===== config.mk =====
export PLATFORM = asap7
export DESIGN_NAME = load_store_unit
export DESIGN_NICKNAME = d
export VERILOG_FILES = /design/src/rtl/mem_pkg.sv /design/src/rtl/lsu_extend.sv /design/src/rtl/load_store_unit.sv
export SDC_FILE = /design/constraint.sdc
export NUM_CORES = 1
export LEC_CHECK = 0
export CAP_MARGIN = 5
export CORE_ASPECT_RATIO = 1.25
export CORE_MARGIN = 1
export CORE_UTILIZATION = 35
export CORNER = TC
export DETAILED_ROUTE_END_ITERATION = 16
export DONT_BUFFER_PORTS = 1
export HOLD_SLACK_MARGIN = 6.0
export PLACE_DENSITY = 0.52
export SLEW_MARGIN = 10
export SYNTH_ARGS = -nofsm -noshare
export SYNTH_HDL_FRONTEND = slang
export SYNTH_SLANG_ARGS = --single-unit

===== constraint.sdc =====
# times in ps, capacitances in fF
create_clock -name clk -period 544 [get_ports clk]
set_clock_uncertainty 15 [all_clocks]
set_input_delay 54.4 -clock clk [delete_from_list [all_inputs] [get_ports clk]]
set_output_delay 54.4 -clock clk [all_outputs]
set_load 2 [all_outputs]

===== src/rtl/mem_pkg.sv =====
// Shared memory-access definitions used by the load/store unit and the data memory.
package mem_pkg;

    // Access width; encoding 2'b11 is unused and rejected by the load/store unit.
    typedef enum logic [1:0] {
        RW_B    = 2'b00,
        RW_HALF = 2'b01,
        RW_WORD = 2'b10
    } rw_type;

    // Number of bytes touched by an access of the given width (unused encoding treated as a word).
    function automatic logic [2:0] rw_size(input logic [1:0] t);
        case (t)
            2'b00:   rw_size = 3'd1;
            2'b01:   rw_size = 3'd2;
            default: rw_size = 3'd4;
        endcase
    endfunction

endpackage


===== src/rtl/lsu_extend.sv =====
// Zero/sign extension of load data assembled from individual byte reads.
module lsu_extend
    import mem_pkg::*;
(
    input  logic [31:0] raw_data,
    input  rw_type      acc_type,
    input  logic        sign_ext,
    output logic [31:0] ext_data
);

    // Fill the bits above the access width with zero or with the access's top bit.
    always_comb begin
        ext_data = raw_data;
        case (acc_type)
            RW_B:    ext_data = {{24{sign_ext & raw_data[7]}}, raw_data[7:0]};
            RW_HALF: ext_data = {{16{sign_ext & raw_data[15]}}, raw_data[15:0]};
            default: ext_data = raw_data;
        endcase
    end

endmodule


===== src/rtl/load_store_unit.sv =====
// Load/store unit: one request at a time, aligned accesses in a single memory
// cycle, misaligned half/word accesses split into consecutive byte accesses.
module load_store_unit
    import mem_pkg::*;
#(
    parameter logic [31:0] MEM_SIZE = 32'h20000
) (
    input  logic        clk,
    input  logic        rst_n,
    input  logic        req_valid,
    output logic        req_ready,
    input  logic        req_write,
    input  rw_type      req_type,
    input  logic        req_sign_ext,
    input  logic [31:0] req_addr,
    input  logic [31:0] req_wdata,
    output logic        rsp_valid,
    output logic [31:0] rsp_rdata,
    output logic        rsp_err,
    output logic        mem_write_en,
    output rw_type      mem_type,
    output logic [31:0] mem_addr,
    output logic [31:0] mem_din,
    output logic        mem_sign_ext,
    input  logic [31:0] mem_dout
);

    typedef enum logic [1:0] {
        IDLE   = 2'b00,
        ACCESS = 2'b01,
        SPLIT  = 2'b10,
        RESP   = 2'b11
    } state_t;

    state_t      state_q, state_d;
    logic [1:0]  cnt_q, cnt_d;
    logic        write_q, write_d;
    rw_type      type_q, type_d;
    logic        sign_ext_q, sign_ext_d;
    logic [31:0] addr_q, addr_d;
    logic [31:0] wdata_q, wdata_d;
    logic [31:0] rsp_rdata_q, rsp_rdata_d;
    logic        rsp_err_q, rsp_err_d;

    // Request classification, done on the live request while idle.
    logic [1:0]  req_type_bits;
    logic [2:0]  req_size;
    logic [32:0] req_end;
    logic        req_bad;
    logic        req_misaligned;

    assign req_type_bits  = req_type;
    assign req_size       = rw_size(req_type_bits);
    // 33-bit end address so that a wrap past 2^32 is seen as out of range.
    assign req_end        = {1'b0, req_addr} + {30'd0, req_size} - 33'd1;
    assign req_bad        = (req_type_bits == 2'b11) || (req_end >= {1'b0, MEM_SIZE});
    assign req_misaligned = ((req_type == RW_HALF) && req_addr[0]) ||
                            ((req_type == RW_WORD) && (req_addr[1:0] != 2'b00));

    // Last byte of a split access: byte 1 for a half, byte 3 for a word.
    logic        split_last;
    logic [31:0] split_data;
    logic [31:0] ext_data;

    assign split_last = (type_q == RW_HALF) ? (cnt_q == 2'd1) : (cnt_q == 2'd3);

    // Merge the byte returned this cycle into its lane of the partial load result.
    always_comb begin
        split_data = rsp_rdata_q;
        split_data[{cnt_q, 3'b000} +: 8] = mem_dout[7:0];
    end

    lsu_extend u_extend (
        .raw_data (split_data),
        .acc_type (type_q),
        .sign_ext (sign_ext_q),
        .ext_data (ext_data)
    );

    // Memory-side drive decoded purely from registered state, idle values elsewhere.
    always_comb begin
        mem_write_en = 1'b0;
        mem_type     = RW_WORD;
        mem_addr     = 32'd0;
        mem_din      = 32'd0;
        mem_sign_ext = 1'b0;
        case (state_q)
            ACCESS: begin
                mem_write_en = write_q;
                mem_type     = type_q;
                mem_addr     = addr_q;
                mem_din      = wdata_q;
                mem_sign_ext = sign_ext_q;
            end
            SPLIT: begin
                mem_write_en = write_q;
                mem_type     = RW_B;
                mem_addr     = addr_q + {30'd0, cnt_q};
                mem_din      = {24'd0, wdata_q[{cnt_q, 3'b000} +: 8]};
            end
            default: ;
        endcase
    end

    // Next-state and register-update logic for the access sequencer.
    always_comb begin
        state_d     = state_q;
        cnt_d       = cnt_q;
        write_d     = write_q;
        type_d      = type_q;
        sign_ext_d  = sign_ext_q;
        addr_d      = addr_q;
        wdata_d     = wdata_q;
        rsp_rdata_d = rsp_rdata_q;
        rsp_err_d   = rsp_err_q;
        req_ready   = 1'b0;
        case (state_q)
            IDLE: begin
                req_ready = 1'b1;
                if (req_valid) begin
                    write_d     = req_write;
                    type_d      = req_type;
                    sign_ext_d  = req_sign_ext;
                    addr_d      = req_addr;
                    wdata_d     = req_wdata;
                    cnt_d       = 2'd0;
                    rsp_rdata_d = 32'd0;
                    rsp_err_d   = 1'b0;
                    if (req_bad) begin
                        rsp_err_d = 1'b1;
                        state_d   = RESP;
                    end else if (req_misaligned) begin
                        state_d = SPLIT;
                    end else begin
                        state_d = ACCESS;
                    end
                end
            end
            ACCESS: begin
                if (!write_q) begin
                    rsp_rdata_d = mem_dout;
                end
                state_d = RESP;
            end
            SPLIT: begin
                if (!write_q) begin
                    rsp_rdata_d = split_last ? ext_data : split_data;
                end
                if (split_last) begin
                    state_d = RESP;
                end else begin
                    cnt_d = cnt_q + 2'd1;
                end
            end
            RESP: begin
                rsp_rdata_d = 32'd0;
                rsp_err_d   = 1'b0;
                state_d     = IDLE;
            end
            default: state_d = IDLE;
        endcase
    end

    // State and captured-request registers.
    always_ff @(posedge clk or negedge rst_n) begin
        if (!rst_n) begin
            state_q     <= IDLE;
            cnt_q       <= 2'd0;
            write_q     <= 1'b0;
            type_q      <= RW_B;
            sign_ext_q  <= 1'b0;
            addr_q      <= 32'd0;
            wdata_q     <= 32'd0;
            rsp_rdata_q <= 32'd0;
            rsp_err_q   <= 1'b0;
        end else begin
            state_q     <= state_d;
            cnt_q       <= cnt_d;
            write_q     <= write_d;
            type_q      <= type_d;
            sign_ext_q  <= sign_ext_d;
            addr_q      <= addr_d;
            wdata_q     <= wdata_d;
            rsp_rdata_q <= rsp_rdata_d;
            rsp_err_q   <= rsp_err_d;
        end
    end

    assign rsp_valid = (state_q == RESP);
    assign rsp_rdata = rsp_rdata_q;
    assign rsp_err   = rsp_err_q;

endmodule


# ---- Yosys cells after proc, flatten, opt, wreduce, memory -nomap -nowiden
# Index checks and enable logic that the tools add are counted.
dict set report totals {
  ff_bits 105
  latchBits 0
  ram_bits 0
  rom_bits 0
  inputBits 103
  output_inout_bits 103
  elab_cells 76
  n_memories 0
}
dict set report op_classes {
  addsub 5
  multipliers 0
  n_div 0
  order_cmp 1
  eq_ne 14
  n_shift 3
  mux 26
  bitwise_logic 2
  n_reduce_logical 16
}
# op count
set ops {}
lappend ops {{case mux 32 bit (2 select lines)} 3}
lappend ops {{2-to-1 mux 32 bit} 4}
lappend ops {{case mux 32 bit (4 select lines)} 1}
lappend ops {{adder 32 x 3 -> 33 bit} 1}
lappend ops {{greater-or-equal comparator 33 x 18 -> 1 bit (second input constant)} 1}
lappend ops {{subtractor 33 x 1 -> 33 bit (second input constant)} 1}
lappend ops {{adder 32 x 2 -> 32 bit} 1}
lappend ops {{bitwise mux 32 bit} 1}
lappend ops {{variable shift 8 x 7 -> 32 bit (first input constant)} 1}
lappend ops {{indexed part select 32 x 6 -> 8 bit} 1}
lappend ops {{indexed part select 8 x 7 -> 32 bit} 1}
lappend ops {{2-to-1 mux 2 bit} 6}
lappend ops {{== test 2 bit (second input constant)} 5}
lappend ops {{!= test 2 bit (second input constant)} 5}
lappend ops {{== test 2 x 1 -> 1 bit (second input constant)} 4}
lappend ops {{case mux 2 bit (2 select lines)} 2}
lappend ops {{case mux 2 bit (4 select lines)} 1}
lappend ops {{negation 5 -> 7 bit} 1}
lappend ops {{zero test 2 bit} 3}
lappend ops {{2-to-1 mux 1 bit} 6}
lappend ops {{case mux 3 bit (2 select lines)} 1}
lappend ops {{AND reduction 2 bit} 3}
lappend ops {{AND reduction 3 bit} 2}
lappend ops {{nonzero test 2 bit} 3}
lappend ops {{6 further kinds} 9}

# ---- Depth between registers and ports, before layout
# Gate-level depths: netlist (run 1).
dict set report depth {
  ltp_word 9
  mapped_depth 13
  ltp_nobuf 10
}

# ---- Hierarchy
# From an unflattened synthesis (run 1), not the netlist that was laid out.
dict set report hier_totals {
  hier_cells 1016
  hier_area_um2 127.415
}
# module instances cells_each area_each_um2
set modules_own_cells {}
lappend modules_own_cells {load_store_unit 1 973 122.807}
lappend modules_own_cells {lsu_extend 1 43 4.607}

# ---- Least setup slack after synthesis (run 1)
# Ideal clock, no wire load.
dict set report synth_timing {
  path_type {register -> output}
  from {register cnt_q[0]}
  to {output port mem_addr[31]}
  t_arrival_ps 541.9
  setup_slack_ps -67.3
  path_stages_with_launch 14
  path_cell_list {DFFASRHQNx1 -> BUFx2 -> BUFx2 -> OR2x2 -> FAx1 -> INVx1 -> OR4x1 -> OR5x1 -> OR5x1 -> BUFx3 -> OR4x1 -> OR4x1 -> XOR2x2 -> AND2x4}
}
dict set report synth_between {
  elab_chain_cells 2
}
# item line
set synth_rtl {}
lappend synth_rtl {{start: declaration} load_store_unit.sv:36} ;# logic [1:0] cnt_q, cnt_d;
lappend synth_rtl {{start signal: assignment} load_store_unit.sv:178} ;# cnt_q <= cnt_d;
lappend synth_rtl {{adder 32 x 2 -> 32 bit} load_store_unit.sv:98} ;# mem_addr = addr_q + {30'd0, cnt_q};
lappend synth_rtl {{case mux 32 bit (2 select lines)} load_store_unit.sv:87} ;# case (state_q)
lappend synth_rtl {{end: declaration} load_store_unit.sv:22} ;# output logic [31:0] mem_addr,
# Every way passes these cells.

# ---- Worst setup path after layout (run 1)
# Ends and elaborated chain as after synthesis.

==> metrics.csv, run 1 <==
stage,metric,value,unit
outcome,status,"finished, violations left",
outcome,violations,setup timing,
placed_design,gpl.final_weighted_congestion,0.562,
pwr,p_per_area,11000,nW/um^2
yosys,synth_seq_area_share,34.2,%
grt,globalRouteTotalUtil,9.74,%
yosys,complex_gate_fraction_of_the_synthesized_area,28.3,%
cells_and_area,layout.nets,1359,
timing,drv_slew,0,
routing,via_per_inst,7.07,
timing,worst_slew_margin_relative_to_its_limit,7.50,%
worst_setup_path,worst-path-max-fanout,2,
yosys,ys_ff_latch,105,
pwr,leakage,0.101,uW
yosys,syn_area_per_cell,0.129,um^2
min_path,min_delay_path_depth,3,
routing,route.detailed.wl_per_inst,2.43,um
worst_setup_path,critical_path.reg2reg.startpoint,state_q[1],
clocking,worst_skew_pair.late_latency,71,ps
grt,grt_pass1_vias,9048,
worst_setup_path,worst-setup-path-type,register to primary output,
die,floorplan.io_pins,206,
clocking,tritoncts,done,
cells_and_area,finish.cell_count_without_fillers,1410,
placed_design,dpl_wire_length,2410,um
pwr,clkPwrFrac,8.1,%
die,floorplan.initialDensity,35.4,%
grt,grt_overflow,0,
worst_setup_path,ff2ff_path_depth,8,
routing,wirelength_m2,1240,um
min_path,hold_start,req_valid,
yosys,yosys.area_share.adder,0.175,%
yosys,syn-instance-count,903,
die,floorplan.die.height,22.4,um
die,core,329,um^2
timing,grt_setup_unrepaired,true,
timing,period_share,106,%
timing,finalSetupViolations,9,
yosys,synth.lib_cells_used.distinct,38,
pwr,combPwrFrac,62.7,%
timing,period_minus_slack,579,ps
timing,worst_pin_slew,296,ps
yosys,ys_top_cells_by_area,"DFFASRHQNx1_ASAP7_75t_R 34%, AO21x1_ASAP7_75t_R 11%, NOR2x1_ASAP7_75t_R 7.4%",
timing,achievable-frequency,1.73,GHz
yosys,top_cell_type_by_total_area_after_synthesis,DFFASRHQNx1_ASAP7_75t_R,
clocking,clock_sink_count,105,
cells_and_area,antenna_cells_inserted,0,
cells_and_area,final-seq-area,39.8,um^2
pwr,total_power,1600,uW
cells_and_area,area.growth.synth_to_final,24.8,%
cells_and_area,drive_above_1_share,36.9,%
min_path,hold_path_end,state_q[1],
routing,drc,0,
timing,post-route-worst-setup-slack,-35.1,ps
die,dieWidth,18.3,um
routing,initialDrtViolationCount,214,
yosys,dominantRegCellSynth,DFFASRHQNx1_ASAP7_75t_R,
pwr,p_sw_share,44.0,%
clocking,htreeDepth,3,
pwr,power.ir.vdd_worst,0.00460,V
yosys,synth_comb_area_leader,compound AO/OA/AOI/OAI gates,
clocking,path_clk_slew,32,ps
routing,wl_m3,1770,um
min_path,worstHoldPathType,input port to register,
routing,drt.antenna.violating_nets,0,
worst_setup_path,r2r_slack,48,ps
clocking,tritoncts.num_buffers,9,
yosys,async_reset_ff_share,100,%
worst_setup_path,r2r-end,rsp_rdata[26],
routing,dr_total_vias,9975,
worst_setup_path,critical_path.endpoint_type,primary output,
worst_setup_path,crit_required,475,ps
timing,timing.final.hold_violations,0,
placed_design,preCtsSetupSlack,33.8,ps
grt,largest_net_degree_at_the_start_of_global_routing,99,
placed_design,port_buffer_count,0,
worst_setup_path,timing.critical_path.from_type,register,
routing,finalWirelength,3430,um
yosys,ys_warn_count,1,
worst_setup_path,cp.arrival,510,ps
run,cap_viol_max_count,0,
yosys,synth.cell_area,116,um^2
placed_design,dpl.cell_count,1104,
pwr,netSwitchingPower,703,uW
grt,grt_pass1_wl,5030,um
cells_and_area,multiInputGateArea,68.1,um^2
yosys,synth_top_cell_area_share,34.2,%
routing,drt_pass1_iterations,4,
die,fp.dieArea,410,um^2
clocking,clock_tree.buffer_depth,2,
routing,detailroute.wirelength.m4,290,um
cells_and_area,fill_cell_instance_count_of_the_final_layout,1835,
die,rows,75,
yosys,synth-simple-area-share,25.6,%
yosys,synth-xor-area-share,4.13,%
pwr,p_int,895,uW
clocking,cts_root_cell,BUFx4_ASAP7_75t_R,
pwr,power.share.sequential,29.3,%
routing,dr.max_layer_used,M6,
[power groups by stage]
stage	clock network [uW]	logic, uW	registers (uW)
after detailed placement	0	819	475
after floorplan	0	749	462
after CTS	132	993	468
after global routing	137	1050	476
final	129	1000	467
after global placement	0	815	475
[layout make-up]
cell class / count / share of cell area [%]
multi-input combinational: 642 / 46.9
sequential: 105 / 27.4
timing repair buffer: 306 / 15.8
tie: 105 / 3.16
tap: 150 / 3.01
inverter: 86 / 2.60
clock buffer: 9 / 0.632
clock inverter: 7 / 0.532
[cells by family after synthesis]
group	after synthesis
compound gates	296
fa+ha+maj	1
other cells	1
xor+xnor	30
simple gates	315
buf+inv	155
flops	105
[worst max path at each step]
stage                    to  cells after the start     start  slack, ps
6_report       mem_addr[31]                     10  cnt_q[0]        -35
4_1_cts        mem_addr[31]                     10  cnt_q[0]        -41
3_3_place_gp   mem_addr[30]                     11  cnt_q[0]         34
3_5_place_dp   mem_addr[30]                     11  cnt_q[0]         34
5_1_grt        mem_addr[31]                     10  cnt_q[0]        -56
2_1_floorplan  mem_addr[31]                     13  cnt_q[0]        -46
[per-stage QoR]
| step | TNS [ps] | hold WS, ps | util, % | instance area, um^2 |
|---|---|---|---|---|
| 4_1_cts | -199 | -6.51 | 42.8 | 141 |
| 6_report | -151 | 12.9 | 44.1 | 145 |
| 3_5_place_dp | 0 | 20.3 | 37.0 | 122 |
| 2_1_floorplan | -74.0 | 18.2 | - | 121 |
| 5_1_grt | -387 | 7.00 | 44.1 | 145 |
| 3_3_place_gp | 0 | 20.4 | 37.0 | 122 |
[state kept, by name, indices dropped and copies added, names as in the netlist]
signal	flops
cnt_q	2
sign_ext_q	1
wdata_q	32
rsp_rdata	32
addr_q	32
rsp_err	1
write_q	1
type_q	2
state_q	2
[timing repair]
| item | 4_1_cts | 5_1_grt |
|---|---|---|
| hold buffers | 226 | 59 |
| pin swaps | 13 | 5 |
| setup buffers | 5 | 1 |
| endpoints found under the hold margin | 207 | 59 |
| setup endpoints to repair | 9 | 14 |
[cell usage in the layout (no fill, tap or decap), types with 22 or more instances in the layout]
master / instances
AND2x2_ASAP7_75t_R: 41
AND3x1_ASAP7_75t_R: 34
AO21x1_ASAP7_75t_R: 141
BUFx2_ASAP7_75t_R: 284
DFFASRHQNx1_ASAP7_75t_R: 105
INVx1_ASAP7_75t_R: 85
NAND2x1_ASAP7_75t_R: 28
NOR2x1_ASAP7_75t_R: 98
OA21x2_ASAP7_75t_R: 27
OAI22x1_ASAP7_75t_R: 26
OR4x1_ASAP7_75t_R: 24
TIEHIx1_ASAP7_75t_R: 105
XOR2x2_ASAP7_75t_R: 22
[Yosys cell counts (all sizes together) (9+ instances only)]
cell type	instances
OR5	9
BUF	69
AND2	46
OAI21	16
NOR2	98
AO21	141
INV	86
OR4	24
DFFASRHQN	105
AOI22	16
NAND2	28
AND5	14
AOI21	13
AO32	21
OR3	21
OA21	27
AND3	40
XOR2	22
OAI22	26
OR2	14
AO221	9
[worst max-delay path, stage by stage (launching register included)]
cell and delay, ps:
DFFASRHQNx1_ASAP7_75t_R 65, OR2x2_ASAP7_75t_R 30, FAx1_ASAP7_75t_R 30, INVx1_ASAP7_75t_R 18
OR4x1_ASAP7_75t_R 40, OR5x1_ASAP7_75t_R 52, OR5x1_ASAP7_75t_R 57, OR4x1_ASAP7_75t_R 45
OR4x1_ASAP7_75t_R 44, XOR2x2_ASAP7_75t_R 37, AND2x4_ASAP7_75t_R 20
[routing by layer]
metal	vias to the layer above	track usage, %
M1	3788	-
M2	5525	20.1
M4	110	3.09
M6	0	0
M7	-	0
M3	550	20.9
M5	2	3.24
(Power assumes the default switching activity.)
==> run 2: changes to the inputs <==
ABC_CLOCK_PERIOD_IN_PS = 544   (was default)
SYNTH_HIERARCHICAL = 1   (was default)
SYNTH_MINIMUM_KEEP_SIZE = 0   (was default)
==> run 2 against run 1 <==
Compared with the run above:
- the run still ends with setup timing unresolved
- worst setup slack gained 26 ps
- power increased by 29%
- via count grew 13%
- largest cell class unchanged
- highest routed layer is now M5
==> metrics.csv, run 2 <==
stage,metric,value,unit
die,floorplan.initialDensity,35.6,%
yosys,synth_most_common_cell,AO21x1_ASAP7_75t_R,
worst_setup_path,worst_path_max_delay_cell,DFFASRHQNx1_ASAP7_75t_R,
worst_setup_path,cells_traversed_along_the_worst_timing_path,OR2x2 > FAx1 > INVx1 > OR4x1 > OR4x1 > OR3x1 > OR4x1 > OR3x1 > XOR2x2 > AND2x4,
clocking,clock_tree.buffer_depth,2,
cells_and_area,fill_cell_instance_count_of_the_final_layout,1959,
yosys,synth_seq_area_share,31.2,%
clocking,tritoncts.num_buffers,9,
placed_design,gpl.final_weighted_congestion,0.557,
timing,finalSetupViolations,1,
cells_and_area,area.growth.synth_to_final,22.8,%
timing,period_minus_slack,553,ps
worst_setup_path,critical-path-top-cell-by-count,OR4x1_ASAP7_75t_R,
outcome,violations,setup timing,
grt,grt_overflow,0,
min_path,worstHoldPathType,input port to register,
routing,initialDrtViolationCount,286,
die,floorplan.die.height,23.3,um
die,core,358,um^2
yosys,synth_commonest_cells,"162 x AO21x1_ASAP7_75t_R, 117 x NOR2x1_ASAP7_75t_R, 105 x DFFASRHQNx1_ASAP7_75t_R, 84 x OA21x2_ASAP7_75t_R, 78 x BUFx2_ASAP7_75t_R",
die,floorplan.io_pins,206,
clocking,htreeDepth,3,
grt,largest_net_degree_at_the_start_of_global_routing,90,
die,rows,78,
cells_and_area,mostFrequentLayoutCells,"282 x BUFx2_ASAP7_75t_R, 162 x AO21x1_ASAP7_75t_R, 117 x NOR2x1_ASAP7_75t_R",
routing,finalWirelength,3870,um
yosys,top_cell_type_by_total_area_after_synthesis,DFFASRHQNx1_ASAP7_75t_R,
worst_setup_path,crit_path_max_incr_delay,66,ps
timing,setup_total_negative_slack,-9.32,ps
die,fp.dieArea,445,um^2
timing,worst_pin_slew,222,ps
pwr,p_per_area,13100,nW/um^2
worst_setup_path,crit_required,475,ps
worst_setup_path,cp.arrival,484,ps
yosys,ys_ff_latch,105,
placed_design,dpl_wire_length,2630,um
cells_and_area,drive_above_1_share,40.9,%
cells_and_area,post-route-util,43.7,%
worst_setup_path,critical-path-top-delay-family,simple AND/OR/NAND/NOR gates,
cells_and_area,antenna_cells_inserted,0,
pwr,power.ir.vdd_worst,0.00352,V
pwr,leakage,0.108,uW
yosys,dominantRegCellSynth,DFFASRHQNx1_ASAP7_75t_R,
cells_and_area,layout.nets,1466,
routing,drt_pass1_iterations,4,
yosys,ys_top_cells_by_area,"DFFASRHQNx1_ASAP7_75t_R 31%, AO21x1_ASAP7_75t_R 11%, NOR2x1_ASAP7_75t_R 8.0%",
timing,timing.final.hold_violations,0,
routing,via_per_inst,7.43,
routing,route.detailed.wl_per_inst,2.54,um
placed_design,preCtsSetupSlack,39.4,ps
timing,post-route-worst-setup-slack,-9.32,ps
routing,drt.antenna.violating_nets,0,
clocking,cts_root_cell,BUFx4_ASAP7_75t_R,
timing,grt_setup_unrepaired,true,
clocking,clock_sink_count,105,
clocking,worst_skew_pair.late_latency,74,ps
worst_setup_path,critPathBufInv,1,
yosys,synth.lib_cells_used.distinct,42,
timing,period_share,102,%
yosys,ys_warn_count,33,
routing,drc,0,
timing,worst_slew_margin_relative_to_its_limit,30.6,%
worst_setup_path,timing.critical_path.from_type,register,
worst_setup_path,worst-setup-path-type,register to primary output,
timing,hold_ws,12.1,ps
worst_setup_path,worst-path-max-fanout,4,
grt,grt_pass1_wl,5600,um
cells_and_area,final_common_cell,BUFx2_ASAP7_75t_R,
clocking,tritoncts,done,
grt,grt_pass1_vias,10000,
yosys,syn-instance-count,1016,
run,cap_viol_max_count,0,
yosys,async_reset_ff_share,100,%
timing,achievable-frequency,1.81,GHz
yosys,synth_top_cell_area_share,31.2,%
outcome,status,"finished, violations left",
grt,globalRouteTotalUtil,10.1,%
worst_setup_path,critical_path.endpoint_type,primary output,
timing,drv_slew,0,
clocking,path_clk_slew,37,ps
yosys,synth.cell_area,127,um^2
yosys,syn_area_per_cell,0.125,um^2
placed_design,port_buffer_count,0,
routing,dr_total_vias,11300,
die,dieWidth,19.1,um
## run 2: cell types whose count changed in the layout (fill, tap and decap cells not counted), moves of 14 or more
| cell | change |
|---|---|
| AO21x1_ASAP7_75t_R | +21 |
| AO221x1_ASAP7_75t_R | +24 |
| AO32x1_ASAP7_75t_R | -14 |
| BUFx3_ASAP7_75t_R | +16 |
| INVx1_ASAP7_75t_R | -18 |
| NOR2x1_ASAP7_75t_R | +19 |
| OA21x2_ASAP7_75t_R | +57 |
| OR3x1_ASAP7_75t_R | +16 |
## run 2: cell families after synthesis
group,synth area share [%]
adder cells (fa/ha/maj),0.160
buffers and inverters,7.64
other,0.0343
flip-flops,31.2
XOR/XNOR,4.66
AND/OR/NAND/NOR,25.1
AO/OA/AOI/OAI,31.1
## run 2: through the flow
step	instance area (um^2)	total power (uW)	cells
finish	156	2050	1523
global route	156	2140	1523
detailed placement	131	1700	1205
floorplan	132	1610	1120
CTS	153	2040	1479
global placement	131	1700	1205
## run 2: path summary, 6_finish.rpt
path | start | slack [ps] | cells after the start | end
worst max-delay path | addr_q[0] | -9 | 10 | mem_addr[30]
worst min-delay path | req_wdata[12] | 12 | 4 | wdata_q[12]
worst max register to register | cnt_q[1] | 108 | 10 | rsp_rdata[28]
worst min register to register | rsp_err | 55 | 2 | rsp_err
max in group asynchronous | rst_n | 370 | 5 | addr_q[11]
min in group asynchronous | rst_n | 16 | 4 | rsp_rdata[15]
## run 2: per-layer routing
layer	routed length, um	track usage, %	vias up
M7	0	0	-
M5	156	3.22	0
M2	1370	21.4	6258
M1	-	-	4203
M4	391	3.14	119
M3	1960	21.5	741
M6	0	0	0
## run 2: area by class of cell
cell class	instances	area (um^2)	area share, %
multi-input cells	754	78.2	50.0
flip-flops and latches	105	39.8	25.4
repair buffers	318	23.9	15.3
tie cells	105	4.59	2.93
well taps	156	4.55	2.91
inverters	69	3.05	1.95
clock inverters	7	1.46	0.932
clock buffers	9	0.919	0.587
## run 2: timing repair
action                                  4_1_cts  5_1_grt
hold buffers                                247       36
pin swaps                                    16       11
endpoints found under the setup margin        7        7
setup buffers                                11        9
endpoints found under the hold margin       208       36
## run 2: tightest hold or removal path, stage by stage
cell and delay (ps):
BUFx2_ASAP7_75t_R 15, BUFx2_ASAP7_75t_R 17, AO21x1_ASAP7_75t_R 19, BUFx2_ASAP7_75t_R 17
## run 2: where the power goes
part / internal [uW] / leakage, uW / switching [uW] / total, uW
combinational: 745 / 0.0878 / 667 / 1410
clock: 40.6 / 0.00220 / 96.4 / 137
sequential: 395 / 0.0180 / 110 / 505
total: 1180 / 0.108 / 874 / 2050
==> run 3: changes to the inputs <==
CELL_PAD_IN_SITES_DETAIL_PLACEMENT = 0   (was default)
CELL_PAD_IN_SITES_GLOBAL_PLACEMENT = 1   (was default)
PLACE_DENSITY = 0.63   (was 0.52)
==> run 3 against run 2 <==
Compared with the run above:
- the run still ends with setup timing unresolved
- core utilization grew 0.065 points
- final cell count is the same
- design area up 0.15%
- sequential power about the same
- via count fell by 0.62%
- fmax rose by 0.43%
- global-route usage is 0.13 points higher
- combinational power about the same
- clock-buffer cell count unchanged
- critical endpoint unchanged
- largest cell class unchanged
- largest power group unchanged
==> metrics.csv, run 3 (synthesis results as in run 2) <==
stage,metric,value,unit
clocking,path_clk_slew,37,ps
cells_and_area,post-route-util,43.7,%
timing,worst_pin_slew,225,ps
placed_design,gpl.final_weighted_congestion,0.553,
clocking,tritoncts,done,
worst_setup_path,r2r-end,rsp_rdata[28],
cells_and_area,fill_cell_instance_count_of_the_final_layout,1997,
pwr,leakage,0.108,uW
routing,dr_total_vias,11300,
die,dieWidth,19.1,um
clocking,htreeDepth,3,
routing,drt_pass1_iterations,4,
pwr,power.ir.vdd_worst,0.00300,V
timing,achievable-frequency,1.82,GHz
pwr,p_sw_share,42.7,%
worst_setup_path,r2r_slack,78,ps
clocking,clock_sink_count,105,
pwr,power.share.sequential,24.7,%
timing,grt_setup_unrepaired,true,
cells_and_area,final_common_cell,BUFx2_ASAP7_75t_R,
worst_setup_path,critical_path.reg2reg.startpoint,cnt_q[0],
placed_design,dpl_wire_length,2680,um
die,rows,78,
placed_design,port_buffer_count,0,
worst_setup_path,worstSetupStartpoint,addr_q[0],
routing,drc,0,
pwr,clkPwrFrac,6.8,%
timing,timing.final.hold_violations,0,
cells_and_area,mostFrequentLayoutCells,"286 x BUFx2_ASAP7_75t_R, 162 x AO21x1_ASAP7_75t_R, 117 x NOR2x1_ASAP7_75t_R",
clocking,tritoncts.num_buffers,9,
die,floorplan.io_pins,206,
worst_setup_path,worst-setup-path-type,register to primary output,
worst_setup_path,crit_required,475,ps
pwr,combPwrFrac,68.5,%
worst_setup_path,worst-path-max-fanout,4,
routing,via_per_inst,7.39,
run,cap_viol_max_count,0,
cells_and_area,antenna_cells_inserted,0,
cells_and_area,drive_above_1_share,40.8,%
timing,period_share,101,%
cells_and_area,layout.nets,1466,
placed_design,preCtsSetupSlack,39.4,ps
timing,worst_slew_margin_relative_to_its_limit,29.7,%
grt,grt_pass1_wl,5680,um
grt,largest_net_degree_at_the_start_of_global_routing,68,
timing,post-route-worst-setup-slack,-6.96,ps
worst_setup_path,ff2ff_path_depth,12,
worst_setup_path,timing.critical_path.from_type,register,
routing,initialDrtViolationCount,250,
pwr,total_power,2060,uW
routing,finalWirelength,3890,um
grt,globalRouteTotalUtil,10.3,%
pwr,p_int,1180,uW
die,core,358,um^2
routing,route.detailed.wl_per_inst,2.55,um
clocking,worst_skew_pair.late_latency,73,ps
grt,grt_pass1_vias,10100,
die,floorplan.die.height,23.3,um
routing,drt.antenna.violating_nets,0,
grt,grt_overflow,0,
pwr,netSwitchingPower,877,uW
cells_and_area,area.growth.synth_to_final,23.0,%
timing,period_minus_slack,551,ps
min_path,worstHoldPathType,input port to register,
worst_setup_path,critical_path.endpoint_type,primary output,
worst_setup_path,cp.arrival,482,ps
timing,finalSetupViolations,1,
worst_setup_path,cp-endpoint,mem_addr[30],
outcome,violations,setup timing,
outcome,status,"finished, violations left",
clocking,cts_root_cell,BUFx4_ASAP7_75t_R,
timing,drv_slew,0,
timing,setup_total_negative_slack,-6.96,ps
clocking,clock_tree.buffer_depth,2,
die,fp.dieArea,445,um^2
pwr,p_per_area,13100,nW/um^2
die,floorplan.initialDensity,35.6,%
timing,hold_ws,13.2,ps
-- run 3: per-stage QoR --
step / area, um^2 / instances
3_5_place_dp: 131 / 1206
4_1_cts: 153 / 1479
3_3_place_gp: 131 / 1206
2_1_floorplan: 132 / 1120
5_1_grt: 157 / 1523
6_report: 157 / 1523
-- run 3: worst min path at each step --
| stage | from | endpoint | slack (ps) | cells past startpoint |
|---|---|---|---|---|
| 6_report | req_wdata[5] | wdata_q[5] | 13 | 4 |
| 5_1_grt | req_wdata[25] | wdata_q[25] | 6 | 4 |
| 4_1_cts | req_addr[25] | addr_q[25] | -6 | 3 |
| 3_5_place_dp | rst_n | rsp_rdata[6] | 24 | 0 |
| 3_3_place_gp | rst_n | rsp_rdata[9] | 24 | 0 |
| 2_1_floorplan | rst_n | addr_q[0] | 18 | 0 |
-- run 3: critical path, stage by stage, from the launching register on --
cell and delay, ps:
DFFASRHQNx1_ASAP7_75t_R 66, OR2x2_ASAP7_75t_R 29, FAx1_ASAP7_75t_R 27, INVx1_ASAP7_75t_R 25, OR4x1_ASAP7_75t_R 52, OR4x1_ASAP7_75t_R 48
OR3x1_ASAP7_75t_R 35, OR4x1_ASAP7_75t_R 39, OR3x1_ASAP7_75t_R 31, XOR2x2_ASAP7_75t_R 35, AND2x4_ASAP7_75t_R 20
-- run 3: layout make-up --
| class | instances | area (um^2) | area share (%) |
|---|---|---|---|
| Tie cell | 105 | 4.59 | 2.93 |
| Clock inverter | 7 | 1.71 | 1.09 |
| Sequential cell | 105 | 39.8 | 25.4 |
| Clock buffer | 9 | 0.919 | 0.586 |
| Multi-Input combinational cell | 754 | 78.2 | 49.9 |
| Inverter | 69 | 3.06 | 1.95 |
| Timing Repair Buffer | 318 | 23.9 | 15.2 |
| Tap cell | 156 | 4.55 | 2.90 |
-- run 3: routing by layer --
layer  up-vias  part of all wire, %  routed length, um  global-route usage (%)
M7           -                    0                  0                       0
M2        6272                   37               1440                    22.4
M4         122                  8.4                327                    2.36
M3         654                   51               1980                    22.2
M5           0                  3.5                138                    2.84
M1        4203                    -                  -                       -
M6           0                    0                  0                       0
-- run 3: power groups by stage --
stage	combinational, uW	clock [uW]	sequential, uW
floorplan	1110	0	503
global placement	1180	0	518
detailed placement	1190	0	518
CTS	1400	144	507
global route	1480	150	516
finish	1410	140	508
-- run 3: what timing repair did --
action                                  4_1_cts  5_1_grt
setup buffers                                10        4
pin swaps                                    16       14
endpoints found under the hold margin       208       40
endpoints found under the setup margin        8        8
hold buffers                                247       40
